File: src/rtl/out_alloc_rr.sv
// out_alloc_rr: wormhole switch allocator for one router output port.
// Round-robin arbitration among head flits destined to PORTID, holds the
// output for the winning packet until its tail, and gates every forwarded
// flit on the downstream credit count.
module out_alloc_rr #(
    parameter int PORTID = 0,
    parameter int PORT_N = 5,
    parameter int PORT_W = 3,
    parameter int BUF_D  = 4,
    parameter int CNT_W  = $clog2(BUF_D + 1)
) (
    input  logic                     clk_i,
    input  logic                     rst_ni,
    input  logic [PORT_N*PORT_W-1:0] port_i,
    input  logic [PORT_N-1:0]        req_i,
    input  logic [PORT_N-1:0]        head_i,
    input  logic [PORT_N-1:0]        tail_i,
    input  logic                     credit_i,
    output logic [PORT_N-1:0]        sel_o,
    output logic [PORT_N-1:0]        grt_o,
    output logic                     vld_o,
    output logic                     busy_o,
    output logic [CNT_W-1:0]         cnt_o,
    output logic                     ovf_o
);

    localparam int IDX_W = (PORT_N > 1) ? $clog2(PORT_N) : 1;

    typedef enum logic {
        ST_IDLE,
        ST_LOCK
    } state_t;

    state_t             r_state;
    logic [IDX_W-1:0]   r_owner;
    logic [IDX_W-1:0]   r_rr_ptr;
    logic [CNT_W-1:0]   r_cnt;
    logic               r_ovf;

    logic [PORT_N-1:0]  w_cand;
    logic               w_found;
    logic [IDX_W-1:0]   w_win;
    logic               w_credit_ok;
    logic [PORT_N-1:0]  w_sel;
    logic [PORT_N-1:0]  w_grt;
    logic               w_vld;

    function automatic logic [IDX_W-1:0] f_next(input logic [IDX_W-1:0] p);
        return (32'(p) == 32'(PORT_N - 1)) ? '0 : p + 1'b1;
    endfunction

    assign w_credit_ok = (r_cnt != '0);

    // Head flits of any input that are routed to this output.
    always_comb begin
        w_cand = '0;
        for (int unsigned i = 0; i < PORT_N; i++) begin
            w_cand[i] = req_i[i] & head_i[i]
                      & (port_i[i*PORT_W +: PORT_W] == PORT_W'(PORTID));
        end
    end

    // Round-robin pick: first candidate at or after r_rr_ptr, wrapping.
    always_comb begin
        int unsigned v_idx;
        w_found = 1'b0;
        w_win   = '0;
        v_idx   = 0;
        for (int unsigned k = 0; k < PORT_N; k++) begin
            v_idx = 32'(r_rr_ptr) + k;
            if (v_idx >= 32'(PORT_N)) begin
                v_idx = v_idx - 32'(PORT_N);
            end
            if (!w_found && w_cand[v_idx]) begin
                w_found = 1'b1;
                w_win   = IDX_W'(v_idx);
            end
        end
    end

    // Crossbar select and pop strobes, zero-latency from inputs and state.
    always_comb begin
        w_sel = '0;
        w_grt = '0;
        if (rst_ni) begin
            if (r_state == ST_IDLE) begin
                if (w_found && w_credit_ok) begin
                    w_sel = PORT_N'(1) << w_win;
                    w_grt = PORT_N'(1) << w_win;
                end
            end else begin
                // Select stays on the owner through bubbles and stalls.
                w_sel = PORT_N'(1) << r_owner;
                if (req_i[r_owner] && w_credit_ok) begin
                    w_grt = PORT_N'(1) << r_owner;
                end
            end
        end
    end

    assign w_vld = |w_grt;

    // Lock/round-robin state and credit accounting.
    always_ff @(posedge clk_i) begin
        if (!rst_ni) begin
            r_state  <= ST_IDLE;
            r_owner  <= '0;
            r_rr_ptr <= '0;
            r_cnt    <= CNT_W'(BUF_D);
            r_ovf    <= 1'b0;
        end else begin
            if (w_vld) begin
                if (r_state == ST_IDLE) begin
                    if (tail_i[w_win]) begin
                        r_rr_ptr <= f_next(w_win);
                    end else begin
                        r_state <= ST_LOCK;
                        r_owner <= w_win;
                    end
                end else if (tail_i[r_owner]) begin
                    r_state  <= ST_IDLE;
                    r_rr_ptr <= f_next(r_owner);
                end
            end

            if (w_vld && !credit_i) begin
                r_cnt <= r_cnt - 1'b1;
            end else if (!w_vld && credit_i) begin
                if (r_cnt == CNT_W'(BUF_D)) begin
                    r_ovf <= 1'b1;
                end else begin
                    r_cnt <= r_cnt + 1'b1;
                end
            end
        end
    end

    assign sel_o  = w_sel;
    assign grt_o  = w_grt;
    assign vld_o  = w_vld;
    assign busy_o = (r_state == ST_LOCK);
    assign cnt_o  = r_cnt;
    assign ovf_o  = r_ovf;

endmodule
File: config.mk
export PLATFORM = asap7
export DESIGN_NAME = out_alloc_rr
export DESIGN_NICKNAME = d
export VERILOG_FILES = /design/src/rtl/out_alloc_rr.sv
export SDC_FILE = /design/constraint.sdc
export NUM_CORES = 1
export LEC_CHECK = 0
export ABC_AREA = 0
export BUFFER_PORTS_ARGS = -buffer_cell BUFx2_ASAP7_75t_R
export CAP_MARGIN = 10
export CELL_PAD_IN_SITES_DETAIL_PLACEMENT = 0
export CELL_PAD_IN_SITES_GLOBAL_PLACEMENT = 1
export CORE_MARGIN = 1.5
export CORE_UTILIZATION = 38
export CORNER = BC
export DETAILED_ROUTE_END_ITERATION = 8
export HOLD_SLACK_MARGIN = 8.0
export PLACE_DENSITY = 0.79
export SLEW_MARGIN = 20
export SYNTH_ARGS = -nofsm -noshare
export SYNTH_HDL_FRONTEND = slang
export SYNTH_SLANG_ARGS = --single-unit
File: constraint.sdc
# times in ps, capacitances in fF
create_clock -name clk_i -period 520 [get_ports clk_i]
set_clock_uncertainty 20 [all_clocks]
set_input_delay 26 -clock clk_i [delete_from_list [all_inputs] [get_ports clk_i]]
set_output_delay 26 -clock clk_i [all_outputs]
set_load 5 [all_outputs]
# [Word level (Yosys, flattened, before mapping)]
# Index checks and enable logic that the tools add are counted.
[totals] regBits=11 inputBits=33 wordCells=125
[op_classes] addsub=13 magnitude_cmp=12 eq_ne=5 n_shift=2 muxes=48 bitwise_logic=13 n_reduce_logical=27
[op_table] cell="$lt 32x4->1 const B" n=5
[op_table] cell="$mux 32" n=5
[op_table] cell="$mux 3" n=13
[op_table] cell="$mux 5" n=6
[op_table] cell="$bmux 1 s3" n=8
[op_table] cell="$sub 4x3->5 const B" n=4
[op_table] cell="$ge 4x3->1 const B" n=4
[op_table] cell="$mux 1" n=16
[op_table] cell="$logic_not 3->1" n=5
[op_table] cell="$and 1x1->1" n=10
[op_table] cell="$shl 1x3->5 const A" n=2
[op_table] cell="$add 3x1->3 const B" n=3
[op_table] cell="$eq 3x3->1 const B" n=3
[op_table] cell="$reduce_and 3->1" n=3
[op_table] cell="$add 3x2->4 const B" n=2
[op_table] cell="$logic_and 1x1->1" n=8
[op_table] cell="$lt 3x4->1 const B" n=2
[op_table] cell="$logic_not 1->1" n=6
[op_table] cell="$reduce_or 5->1" n=1
[op_table] cell="$add 3x1->4 const B" n=1
[op_table] cell="$add 3x3->4 const B" n=1
[op_table] cell="$reduce_bool 2->1" n=2
[op_table] cell="$sub 3x3->4 const B" n=1
[op_table] cell="$ge 3x3->1 const B" n=1
[op_table] cell="6 further kinds" n=8

# [Logic depth before layout (Yosys ltp)]
# Gate-level depths: netlist of the first run.
[depth] depth_word=26 depth_mapped=15

# [Worst setup path after synthesis of the first run]
# Ideal clock, no wire load.
[synth_timing] path_kind="register to register" from="reg r_rr_ptr[2]" to="reg r_cnt[2], in the netlist cnt_o[2]" setup_time_ps=15.0 t_arrival_ps=351.4 required_ps=485.0 path_slack_ps=133.6 path_stages_with_launch=15 synth_period_minus_slack_ps=386.4 path_cell_list="DFFHQNx1 > BUFx4f > NAND2x1 > AO21x1 > AO32x1 > AOI211x1 > OA211x2 > AND4x1 > NOR3x2 > AND2x4 > AOI22x1 > INVx4 > OR5x1 > NAND2x1 > OA21x2"
[synth_via] elab_chain_len=26
[synth_lines] item="start, declared" line_no="36" source="logic [IDX_W-1:0] r_rr_ptr;"
[synth_lines] item="start signal, assigned" line_no="115" source="r_rr_ptr <= f_next(w_win);"
[synth_lines] item="start signal, assigned" line_no="122" source="r_rr_ptr <= f_next(r_owner);"
[synth_lines] item="branches (longest 18 deep; another with $sub 4x3->5)"
[synth_lines] item="$mux 5 *" line_no="87" source="if (w_found && w_credit_ok) begin"
[synth_lines] item="$mux 5 *" line_no="86" source="if (r_state == ST_IDLE) begin"
[synth_lines] item="$mux 5 *" line_no="85" source="if (rst_ni) begin"
[synth_lines] item="via grt_o[0]" line_no="20" source="output logic [PORT_N-1:0] grt_o,"
[synth_lines] item="$reduce_or 5->1 *" line_no="101" source="assign w_vld = |w_grt;"
[synth_lines] item="$logic_not 1->1" line_no="128" source="end else if (!w_vld && credit_i) begin"
[synth_lines] item="$logic_and 1x1->1" line_no="128"
[synth_lines] item="$reduce_bool 2->1 (no source line)"
[synth_lines] item="$reduce_and 2->1 (no source line)"
[synth_lines] item="end signal, assigned" line_no="109" source="r_cnt <= CNT_W'(BUF_D);"
[synth_lines] item="end signal, assigned" line_no="127" source="r_cnt <= r_cnt - 1'b1;"
[synth_lines] item="end signal, assigned" line_no="132" source="r_cnt <= r_cnt + 1'b1;"
[synth_lines] item="end, declared" line_no="37" source="logic [CNT_W-1:0] r_cnt;"
# Mark *: on every way through the listed nets, which the timed path passes. The select of a mux whose other input is x is not followed.
# A chain may end at the register's enable or synchronous reset.

# [Final worst setup path of the first run]
[layout_timing] from="reg r_rr_ptr[2]" to="out vld_o"
[layout_via] elab_chain_len=22
[layout_lines] item="branches (longest 18 deep; another with $sub 4x3->5)"
[layout_lines] item="$mux 5 *" line_no="87"
[layout_lines] item="$mux 5 *" line_no="86"
[layout_lines] item="$mux 5 *" line_no="85"
[layout_lines] item="$reduce_or 5->1 *" line_no="101"
[layout_lines] item="end, declared" line_no="21" source="output logic vld_o,"
# Mark *: on every way between the ends. The select of a mux whose other input is x is not followed.

==> impl_summary.txt, run 1 <==
----------------------------------------------------
[Yosys]
  Warnings from Yosys ... 1
  Syn Std Cell Area ... 31.5 um^2
  Sequential area share after synthesis ... 0.102
  Count of state elements after synthesis ... 11
  Most used DFF post-synth ... DFFHQNx1_ASAP7_75t_R
  Number of instances in the synthesized netlist ... 287
  Share of async-settable or async-resettable flops after synthesis ... 0
  Syn_nets ... 320
  Distinct cells, synth ... 47
  Post-synthesis average cell area ... 0.110 um^2

[Floorplan]
  Area of the die ... 146 um^2
  Boundary Pins ... 49
  Core Box Area ... 80.8 um^2
  Count of standard-cell rows ... 33
  Horizontal extent of the die ... 12.1 um
  Height of the die ... 12.1 um
  Initial cell density of the core ... 0.389

[STA]
  Endpoints failing hold ... 0
  Fin. max-slew vios ... 0
  Final setup viols ... 0
  Setup TNS after final layout ... 0 ps
  Worst slew margin relative to its limit ... 0.709
  Final period demand of the worst path ... 473 ps
  Max frequency ... 2.11 GHz
  Hold_ws ... 11.2 ps
  Unrepaired setup endpoints after global routing ... false
  Final worst path period share ... 0.910
  Transition time of the tightest slew-check pin ... 93.0 ps

[Drt]
  Post-route M2 wirelength ... 330 um
  Detailed-routing iteration count for the pre-antenna-repair pass ... 4
  Total length of routed wires ... 772 um
  Post-route DRC violation count ... 0
  DR top layer ... M5
  Vias per inst ... 7.26
  Number of vias after detailed routing ... 2,873
  DRC marker count from the first detailed-route iteration ... 98
  Wire length on M4 ... 81 um
  Routed Antenna Nets ... 0
  Sum of M3 wire segment lengths after detailed routing ... 333 um
  Avg WL per Cell ... 1.95 um

[Clock tree]
  Worst-case clock buffer depth ... 2
  Post-cts hold buffer count ... 1
  Clock sink total ... 11
  CTS HTree Levels ... 1
  Number of buffers inserted during clock tree synthesis ... 3
  TritonCTS clock tree ... built
  Post_cts resized ... 0
  Clock insertion delay at the later pin of the skew report ... 31 ps
  Clock root buffer ... BUFx2_ASAP7_75t_R
  Clock transition at the register clock pins on the worst setup and hold paths after CTS ... 19 ps
  Post CTS Setup Buffer Count ... 0

[Run status]
  Run status ... completed

[Flow run]
  Max Cap Viol ... 0

[Finish]
  Most common library cell in the layout ignoring fill and taps ... BUFx2_ASAP7_75t_R
  Fraction of final layout cells sized beyond drive strength 1 ... 0.421
  Antenna fix cells ... 0
  Area Growth Syn to Fin ... 16.0%
  Layout Nets ... 364
  Leading cell types in the layout, fill and taps excluded ... 52 x BUFx2_ASAP7_75t_R, 33 x INVx1_ASAP7_75t_R, 20 x AND2x2_ASAP7_75t_R
  Fill cell count ... 435

[Global routing]
  Tot GR Track Use ... 0.0631
  Maximum number of pins on one net before global-route repair ... 24
  Wire length of the first global-routing pass ... 1260 um
  Via count of the first global-routing pass ... 2,616
  GRT overflow ... 0

[Setup path]
  Largest stage delay on the critical path ... 77 ps
  Cell family contributing the most delay on the critical path ... compound AO/OA/AOI/OAI gates
  Type of the setup path with the least slack ... flip-flop to output port
  Nature of the critical path endpoint ... output port
  Critical path cell sequence ... INVx1 > AND4x1 > AO222x2 > AOI22x1 > AND3x4 > AND3x1 > AO221x1 > AO22x2 > AOI221x1 > NAND2x2 > BUFx2
  Endpoint arrival time on the critical path ... 427 ps
  Kind of start point of the critical path ... flip-flop
  Data required time at the worst endpoint ... 474 ps
  Buffers plus inverters on the worst setup path ... 2
  CP max stage cell ... DFFHQNx1_ASAP7_75t_R
  Maximum fanout along the worst path ... 14

[Place]
  DPL Wire Length ... 647 um
  Count of input and output buffers ... 48
  Gp weighted congestion ... 0.534

[Min path]
  Hold Path Class ... input pin to flip-flop

----------------------------------------------------
[final timing paths]
kind	from	endpoint	slack (ps)	cells past startpoint
max reg2reg	r_rr_ptr[2]	cnt_o[2]	86	13
max	r_rr_ptr[2]	vld_o	47	11
min reg2reg	ovf_o	ovf_o	26	2
min	rst_ni	ovf_o	11	2
[layout make-up]
type                    instances  area (um^2)  area share
well taps                      66         1.92      0.0527
flip-flops and latches         11         3.21      0.0879
repair buffers                 51         3.75       0.103
inverters                      35         1.59      0.0435
multi-input cells             229         25.6       0.701
clock buffers                   4        0.452      0.0124
[layer usage]
layer / vias to the layer above / track usage
M7: - / 0
M3: 200 / 0.115
M4: 21 / 0.0172
M1: 1154 / -
M6: 0 / 0
M2: 1498 / 0.159
M5: 0 / 0.0152
[flip-flops by register name (all words and copies together), names as in the netlist]
name      cells
cnt_o         3
busy_o        1
ovf_o         1
r_rr_ptr      3
r_owner       3
[through the flow]
step	area [um^2]	util	worst slack, ps	cells
floorplan	31.5	-	134	287
global placement	36.0	0.445	90.9	391
detailed placement	36.0	0.445	86.4	391
CTS	36.5	0.451	49.1	396
global route	36.5	0.451	32.2	396
finish	36.5	0.451	47.0	396
[worst reg2reg max path, delay by kind of cell (launching register included)]
family                 cells  stage delay (ps)
buffers and inverters      2               53
and+or+nand+nor            7              179
AOI/OAI and AO/OA          4               98
DFF                        1               77
[cell usage after synthesis, types with 2 or more instances]
library cell / instances / area share
INVx1_ASAP7_75t_R: 33 / 0.046
AND2x2_ASAP7_75t_R: 20 / 0.056
AO21x1_ASAP7_75t_R: 19 / 0.053
NAND2x1_ASAP7_75t_R: 18 / 0.050
NOR2x1_ASAP7_75t_R: 18 / 0.050
OA21x2_ASAP7_75t_R: 18 / 0.058
AND3x1_ASAP7_75t_R: 16 / 0.044
OR3x1_ASAP7_75t_R: 12 / 0.033
AND4x1_ASAP7_75t_R: 11 / 0.036
DFFHQNx1_ASAP7_75t_R: 11 / 0.10
OA211x2_ASAP7_75t_R: 11 / 0.041
OR2x2_ASAP7_75t_R: 9 / 0.025
AOI221x1_ASAP7_75t_R: 7 / 0.045
BUFx2_ASAP7_75t_R: 7 / 0.016
AND5x1_ASAP7_75t_R: 5 / 0.019
AO221x1_ASAP7_75t_R: 5 / 0.023
AO32x1_ASAP7_75t_R: 5 / 0.019
AOI21x1_ASAP7_75t_R: 5 / 0.019
OAI21x1_ASAP7_75t_R: 5 / 0.019
OR4x1_ASAP7_75t_R: 5 / 0.016
OR5x1_ASAP7_75t_R: 4 / 0.015
AO31x2_ASAP7_75t_R: 3 / 0.022
AOI22x1_ASAP7_75t_R: 3 / 0.014
OAI22x1_ASAP7_75t_R: 3 / 0.014
AND2x4_ASAP7_75t_R: 2 / 0.0093
AO21x2_ASAP7_75t_R: 2 / 0.0065
AO22x2_ASAP7_75t_R: 2 / 0.0093
BUFx3_ASAP7_75t_R: 2 / 0.0056
BUFx6f_ASAP7_75t_R: 2 / 0.0093
NAND2x2_ASAP7_75t_R: 2 / 0.0093
NAND3x1_ASAP7_75t_R: 2 / 0.010
OA22x2_ASAP7_75t_R: 2 / 0.0093
OA31x2_ASAP7_75t_R: 2 / 0.014
XNOR2x2_ASAP7_75t_R: 2 / 0.010
XOR2x2_ASAP7_75t_R: 2 / 0.010
[logic make-up after synthesis]
family / share of synthesized area
AO/OA/AOI/OAI: 0.380
XOR/XNOR: 0.0259
buffers and inverters: 0.0853
flip-flops: 0.102
AND/OR/NAND/NOR: 0.406
Power of run 1 is not shown: default switching activity piles up to over one toggle a cycle in this logic, so the estimate is an artifact.
==> run 2: changes to the inputs <==
ABC_AREA = 1   (was 0)
ABC_CLOCK_PERIOD_IN_PS = 440   (was not set)
PLACE_DENSITY = 0.78   (was 0.79)
clock period = 440 ps   (was 520 ps; I/O delays follow)
==> run 2 against run 1 <==
Worst hold slack got worse by 0.75 ps; critical endpoint unchanged; cell count increased by 22%; design area increased by 19%; global-route usage decreased by 0.56 points; register-to-register slack got worse by 68 ps; sequential cell count unchanged; critical path type unchanged.
==> impl_summary.txt, run 2 <==
----------------------------------------------------
[STA]
  Worst slew margin relative to its limit ... 0.797
  Final period demand of the worst path ... 427 ps
  Max frequency ... 2.34 GHz
  Endpoints failing hold ... 0
  Final worst path period share ... 0.970
  Fin. max-slew vios ... 0
  Final setup viols ... 0
  Transition time of the tightest slew-check pin ... 64.9 ps

[Clock tree]
  TritonCTS clock tree ... built
  Clock sink total ... 11
  Clock root buffer ... BUFx2_ASAP7_75t_R
  Clock transition at the register clock pins on the worst setup and hold paths after CTS ... 15 ps
  Clock insertion delay at the later pin of the skew report ... 30 ps
  Number of buffers inserted during clock tree synthesis ... 3
  CTS HTree Levels ... 1
  Worst-case clock buffer depth ... 2

[Yosys]
  Warnings from Yosys ... 1
  Cell with the most instances after synthesis ... NOR2x1_ASAP7_75t_R
  Sequential area share after synthesis ... 0.0880
  Distinct cells, synth ... 36
  Most used DFF post-synth ... DFFHQNx1_ASAP7_75t_R
  Number of instances in the synthesized netlist ... 345
  Portion of synthesized cell area occupied by the leading cell type ... 0.130
  Syn_nets ... 378
  Syn Std Cell Area ... 36.5 um^2
  Cell accounting for the most synthesized area ... NOR2x1_ASAP7_75t_R
  Count of state elements after synthesis ... 11
  Post-synthesis average cell area ... 0.106 um^2
  Synth area leaders ... NOR2x1_ASAP7_75t_R 13%, NAND2x1_ASAP7_75t_R 12%, OAI21x1_ASAP7_75t_R 9.6%, DFFHQNx1_ASAP7_75t_R 8.8%, AOI21x1_ASAP7_75t_R 8.3%
  List of most frequent post-synthesis cells ... 54 x NOR2x1_ASAP7_75t_R, 48 x NAND2x1_ASAP7_75t_R, 47 x INVx1_ASAP7_75t_R, 30 x OAI21x1_ASAP7_75t_R, 26 x AOI21x1_ASAP7_75t_R
  Share of async-settable or async-resettable flops after synthesis ... 0

[Floorplan]
  Initial cell density of the core ... 0.395
  Boundary Pins ... 49
  Height of the die ... 12.8 um
  Area of the die ... 164 um^2
  Count of standard-cell rows ... 35
  Horizontal extent of the die ... 12.8 um
  Core Box Area ... 92.4 um^2

[Finish]
  Most common library cell in the layout ignoring fill and taps ... BUFx2_ASAP7_75t_R
  Leading cell types in the layout, fill and taps excluded ... 55 x BUFx2_ASAP7_75t_R, 54 x NOR2x1_ASAP7_75t_R, 47 x INVx1_ASAP7_75t_R
  Area Growth Syn to Fin ... 19.4%
  Fraction of the core area covered by cells at the end of the flow ... 0.472
  Fraction of final layout cells sized beyond drive strength 1 ... 0.342
  Layout Nets ... 446
  Antenna fix cells ... 0

[Setup path]
  Largest stage delay on the critical path ... 39 ps
  Cell family contributing the most delay on the critical path ... simple AND/OR/NAND/NOR gates
  Endpoint arrival time on the critical path ... 385 ps
  Setup slack, reg-to-reg ... 18 ps
  Nature of the critical path endpoint ... output port
  Maximum fanout along the worst path ... 9
  Buffers plus inverters on the worst setup path ... 5
  Type of the setup path with the least slack ... flip-flop to output port
  CP max stage cell ... DFFHQNx1_ASAP7_75t_R
  Worst flop-to-flop path endpoint ... cnt_o[1]
  Path depth of the worst reg2reg path ... 23
  Worst reg2reg startpoint ... r_rr_ptr[0]
  Kind of start point of the critical path ... flip-flop
  Data required time at the worst endpoint ... 398 ps
  Critical path cell sequence ... BUFx4f > NOR2x2 > INVx4 > AOI21x1 > INVx2 > NAND2x1 > AOI21x1 > AOI21x1 > INVx4 > NOR2x2 > NAND3x2 > NOR2x1 > NOR2x2 > NAND2x1 > OAI21x1 > AND3x4 > NOR2x2 > NAND2x2 > BUFx2
  Dominant cell type by count on the critical path ... NOR2x2_ASAP7_75t_R

[Min path]
  Hold Path Class ... input pin to flip-flop
  Cell depth of the worst hold path ... 5
  Hold path endpoint ... cnt_o[0]
  HP Start ... credit_i

[Drt]
  Routed Antenna Nets ... 0
  Total length of routed wires ... 783 um
  Vias per inst ... 6.17
  DRC marker count from the first detailed-route iteration ... 65
  Number of vias after detailed routing ... 2,972
  Detailed-routing iteration count for the pre-antenna-repair pass ... 2
  Post-route DRC violation count ... 0
  Avg WL per Cell ... 1.62 um

[Global routing]
  Global Route M3 Usage ... 0.121
  Global routing M2 resource utilization ... 0.125
  Global routing's busiest layer ... M2
  Maximum number of pins on one net before global-route repair ... 13
  M4 Use GR ... 0.0111
  Via count of the first global-routing pass ... 2,750
  Tot GR Track Use ... 0.0575
  Wire length of the first global-routing pass ... 1270 um
  GRT overflow ... 0

[Place]
  DPL Wire Length ... 678 um
  Gp weighted congestion ... 0.574
  Count of input and output buffers ... 48

[Flow run]
  Max Cap Viol ... 0

[Run status]
  Run status ... completed

----------------------------------------------------
run 2: cell types whose count changed after synthesis, moves of 11 or more:
cell,delta
AND4x1_ASAP7_75t_R,-11
AOI21x1_ASAP7_75t_R,+21
INVx1_ASAP7_75t_R,+14
NAND2x1_ASAP7_75t_R,+30
NOR2x1_ASAP7_75t_R,+36
NOR2x2_ASAP7_75t_R,+13
OA211x2_ASAP7_75t_R,-11
OAI21x1_ASAP7_75t_R,+25
OR3x1_ASAP7_75t_R,-11
run 2: worst max-delay path by stage:
stage | startpoint | end | slack (ps) | cells after the start
floorplan | r_rr_ptr[0] | cnt_o[0] | 26 | 22
global placement | r_rr_ptr[1] | cnt_o[0] | 13 | 24
detailed placement | r_rr_ptr[0] | cnt_o[0] | 11 | 22
CTS | r_rr_ptr[0] | vld_o | 3 | 18
global route | r_rr_ptr[0] | vld_o | -0.9 | 19
finish | r_rr_ptr[0] | vld_o | 13 | 19
run 2: repair_timing:
item	in CTS	in global routing
setup buffers	5	12
endpoints found under the setup margin	1	2
pin swaps	5	10
hold endpoints to repair	5	0
hold buffers	3	0
resized for setup	1	2
run 2: tightest hold or removal path, stage by stage:
cell	delay [ps]
BUFx2_ASAP7_75t_R	10
BUFx2_ASAP7_75t_R	14
AOI21x1_ASAP7_75t_R	8
AOI21x1_ASAP7_75t_R	10
AOI21x1_ASAP7_75t_R	7
run 2: area by class of cell:
type                       instances  area (um^2)
timing repair buffer              71         5.61
multi-input combinational        266         29.5
fill                             518         48.8
inverter                          60         2.95
tap                               70         2.04
clock buffer                       4        0.292
sequential                        11         3.21
run 2: cells by family after synthesis:
kind of cell	after synthesis	share of synthesized area
AO/OA/AOI/OAI	91	0.292
flip-flops	11	0.0880
buffers and inverters	68	0.108
XOR/XNOR	3	0.0132
AND/OR/NAND/NOR	172	0.499
run 2: per-layer routing:
metal,vias to the layer above,wire [um],part of all wire
M6,0,0,0
M1,1245,-,-
M7,-,0,0
M4,38,51,0.065
M3,113,394,0.50
M2,1576,291,0.37
M5,0,45,0.057
run 2: stage by stage:
| stage | area [um^2] | hold WS (ps) | instances | setup TNS (ps) | setup slack (ps) |
|---|---|---|---|---|---|
| finish | 43.6 | 10.4 | 482 | 0 | 13.4 |
| global route | 43.6 | 12.5 | 482 | -1.16 | -0.903 |
| detailed placement | 41.3 | 27.4 | 458 | 0 | 11.0 |
| floorplan | 36.5 | 10.3 | 345 | 0 | 25.6 |
| global placement | 41.3 | 26.7 | 458 | 0 | 13.3 |
| CTS | 42.4 | 10.2 | 470 | 0 | 2.68 |
Power of run 2 is left out for the same reason.
==> run 3: changes to the inputs <==
CTS_BUF_LIST = BUFx4_ASAP7_75t_R BUFx8_ASAP7_75t_R BUFx16f_ASAP7_75t_R   (was not set)
==> run 3 against run 2 <==
Cell count is 0.62% higher; via count is 0.50% higher; global-route usage hardly changed; sequential share of layout area is 0.085 points lower; design area is 1.2% higher; setup slack better by 0.052 ps; worst hold slack better by 5.3 ps; critical path depth is 1 lower; die area stayed put; routed wire length is 0.77% higher; largest cell class unchanged.
==> impl_summary.txt, run 3 (same netlist as run 2, synthesis figures left out) <==
----------------------------------------------------
[Floorplan]
  Core Box Area ... 92.4 um^2
  Boundary Pins ... 49
  Count of standard-cell rows ... 35
  Area of the die ... 164 um^2
  Height of the die ... 12.8 um
  Initial cell density of the core ... 0.395
  Horizontal extent of the die ... 12.8 um

[Drt]
  Routed Antenna Nets ... 0
  Total length of routed wires ... 789 um
  Vias per inst ... 6.16
  Post-route DRC violation count ... 0
  Number of vias after detailed routing ... 2,987
  Avg WL per Cell ... 1.63 um
  Detailed-routing iteration count for the pre-antenna-repair pass ... 4
  DRC marker count from the first detailed-route iteration ... 65

[Place]
  Gp weighted congestion ... 0.574
  Count of input and output buffers ... 48
  DPL Wire Length ... 678 um
  Post-placement worst setup slack ... 11.0 ps
  Cell area after placement ... 41.3 um^2

[Setup path]
  Nature of the critical path endpoint ... output port
  Maximum fanout along the worst path ... 10
  Path depth of the worst reg2reg path ... 22
  Data required time at the worst endpoint ... 398 ps
  Type of the setup path with the least slack ... flip-flop to output port
  Kind of start point of the critical path ... flip-flop
  Endpoint arrival time on the critical path ... 385 ps

[Run status]
  Run status ... completed

[STA]
  Worst slew margin relative to its limit ... 0.793
  Setup TNS after final layout ... 0 ps
  Final setup viols ... 0
  Endpoints failing hold ... 0
  Max frequency ... 2.34 GHz
  Fin. max-slew vios ... 0
  Final worst path period share ... 0.969
  PnR worst setup slack ... 13.5 ps
  Final period demand of the worst path ... 427 ps
  Hold_ws ... 15.8 ps
  Transition time of the tightest slew-check pin ... 66.4 ps

[Finish]
  Fraction of final layout cells sized beyond drive strength 1 ... 0.352
  Area Growth Syn to Fin ... 20.8%
  Fill cell count ... 523
  Layout Cell Area excl Fill ... 44.1 um^2
  Leading cell types in the layout, fill and taps excluded ... 54 x NOR2x1_ASAP7_75t_R, 54 x BUFx2_ASAP7_75t_R, 47 x INVx1_ASAP7_75t_R
  Layout Nets ... 449
  Antenna fix cells ... 0

[Clock tree]
  Clock sink total ... 11
  Worst-case clock buffer depth ... 2
  Clock insertion delay at the later pin of the skew report ... 36 ps
  Clock transition at the register clock pins on the worst setup and hold paths after CTS ... 12 ps
  TritonCTS clock tree ... built
  CTS HTree Levels ... 1
  Clock root buffer ... BUFx4_ASAP7_75t_R
  Number of buffers inserted during clock tree synthesis ... 3

[Global routing]
  Maximum number of pins on one net before global-route repair ... 13
  Tot GR Track Use ... 0.0577
  GRT overflow ... 0
  Wire length of the first global-routing pass ... 1280 um
  Via count of the first global-routing pass ... 2,783

[Min path]
  Cell depth of the worst hold path ... 6
  Hold Path Class ... input pin to flip-flop

[Flow run]
  Max Cap Viol ... 0

----------------------------------------------------
==> run 3: repair_timing <==
item	CTS	global route
hold buffers	6	0
gates resized for setup	2	5
endpoints found under the setup margin	1	3
hold endpoints to repair	8	0
setup buffers	6	11
pin swaps	5	9
==> run 3: area by class of cell <==
cell class	instances	area, um^2	area share
clock buffers	4	0.408	0.00927
inverters	60	2.95	0.0668
multi-input cells	266	29.6	0.671
flip-flops and latches	11	3.21	0.0728
well taps	70	2.04	0.0463
repair buffers	74	5.89	0.134
==> run 3: worst max-delay path, cell delays in order (launching register included) <==
cell and delay, ps:
DFFHQNx1_ASAP7_75t_R 38, BUFx4f_ASAP7_75t_R 22, XOR2x2_ASAP7_75t_R 30, NOR2x1_ASAP7_75t_R 18, NOR2x2_ASAP7_75t_R 17, AO21x1_ASAP7_75t_R 24, NOR2x1_ASAP7_75t_R 10, OAI21x1_ASAP7_75t_R 8
NAND2x1_ASAP7_75t_R 22, NOR2x1_ASAP7_75t_R 22, NAND3x1_ASAP7_75t_R 14, NAND2x1_ASAP7_75t_R 17, NAND2x2_ASAP7_75t_R 16, OAI21x1_ASAP7_75t_R 13, NAND2x2_ASAP7_75t_R 14, NOR2x2_ASAP7_75t_R 12
NOR2x2_ASAP7_75t_R 13, NAND2x2_ASAP7_75t_R 10, BUFx2_ASAP7_75t_R 21
==> run 3: path summary, 6_finish.rpt <==
kind | from | to | slack [ps]
worst max-delay path | r_rr_ptr[2] | vld_o | 13
worst min-delay path | credit_i | cnt_o[0] | 16
worst max register to register | r_rr_ptr[2] | cnt_o[2] | 18
worst min register to register | cnt_o[0] | cnt_o[0] | 28
==> run 3: routing by layer <==
layer  GRT usage  wire [um]
M3         0.123        399
M6             0          0
M5        0.0189         44
M2         0.125        295
M7             0          0
M4        0.0111         49
==> run 3: stage by stage <==
stage / std cells / util
floorplan: 345 / -
global placement: 458 / 0.447
detailed placement: 458 / 0.447
CTS: 474 / 0.464
global route: 485 / 0.477
finish: 485 / 0.477
Power of run 3 is left out for the same reason.
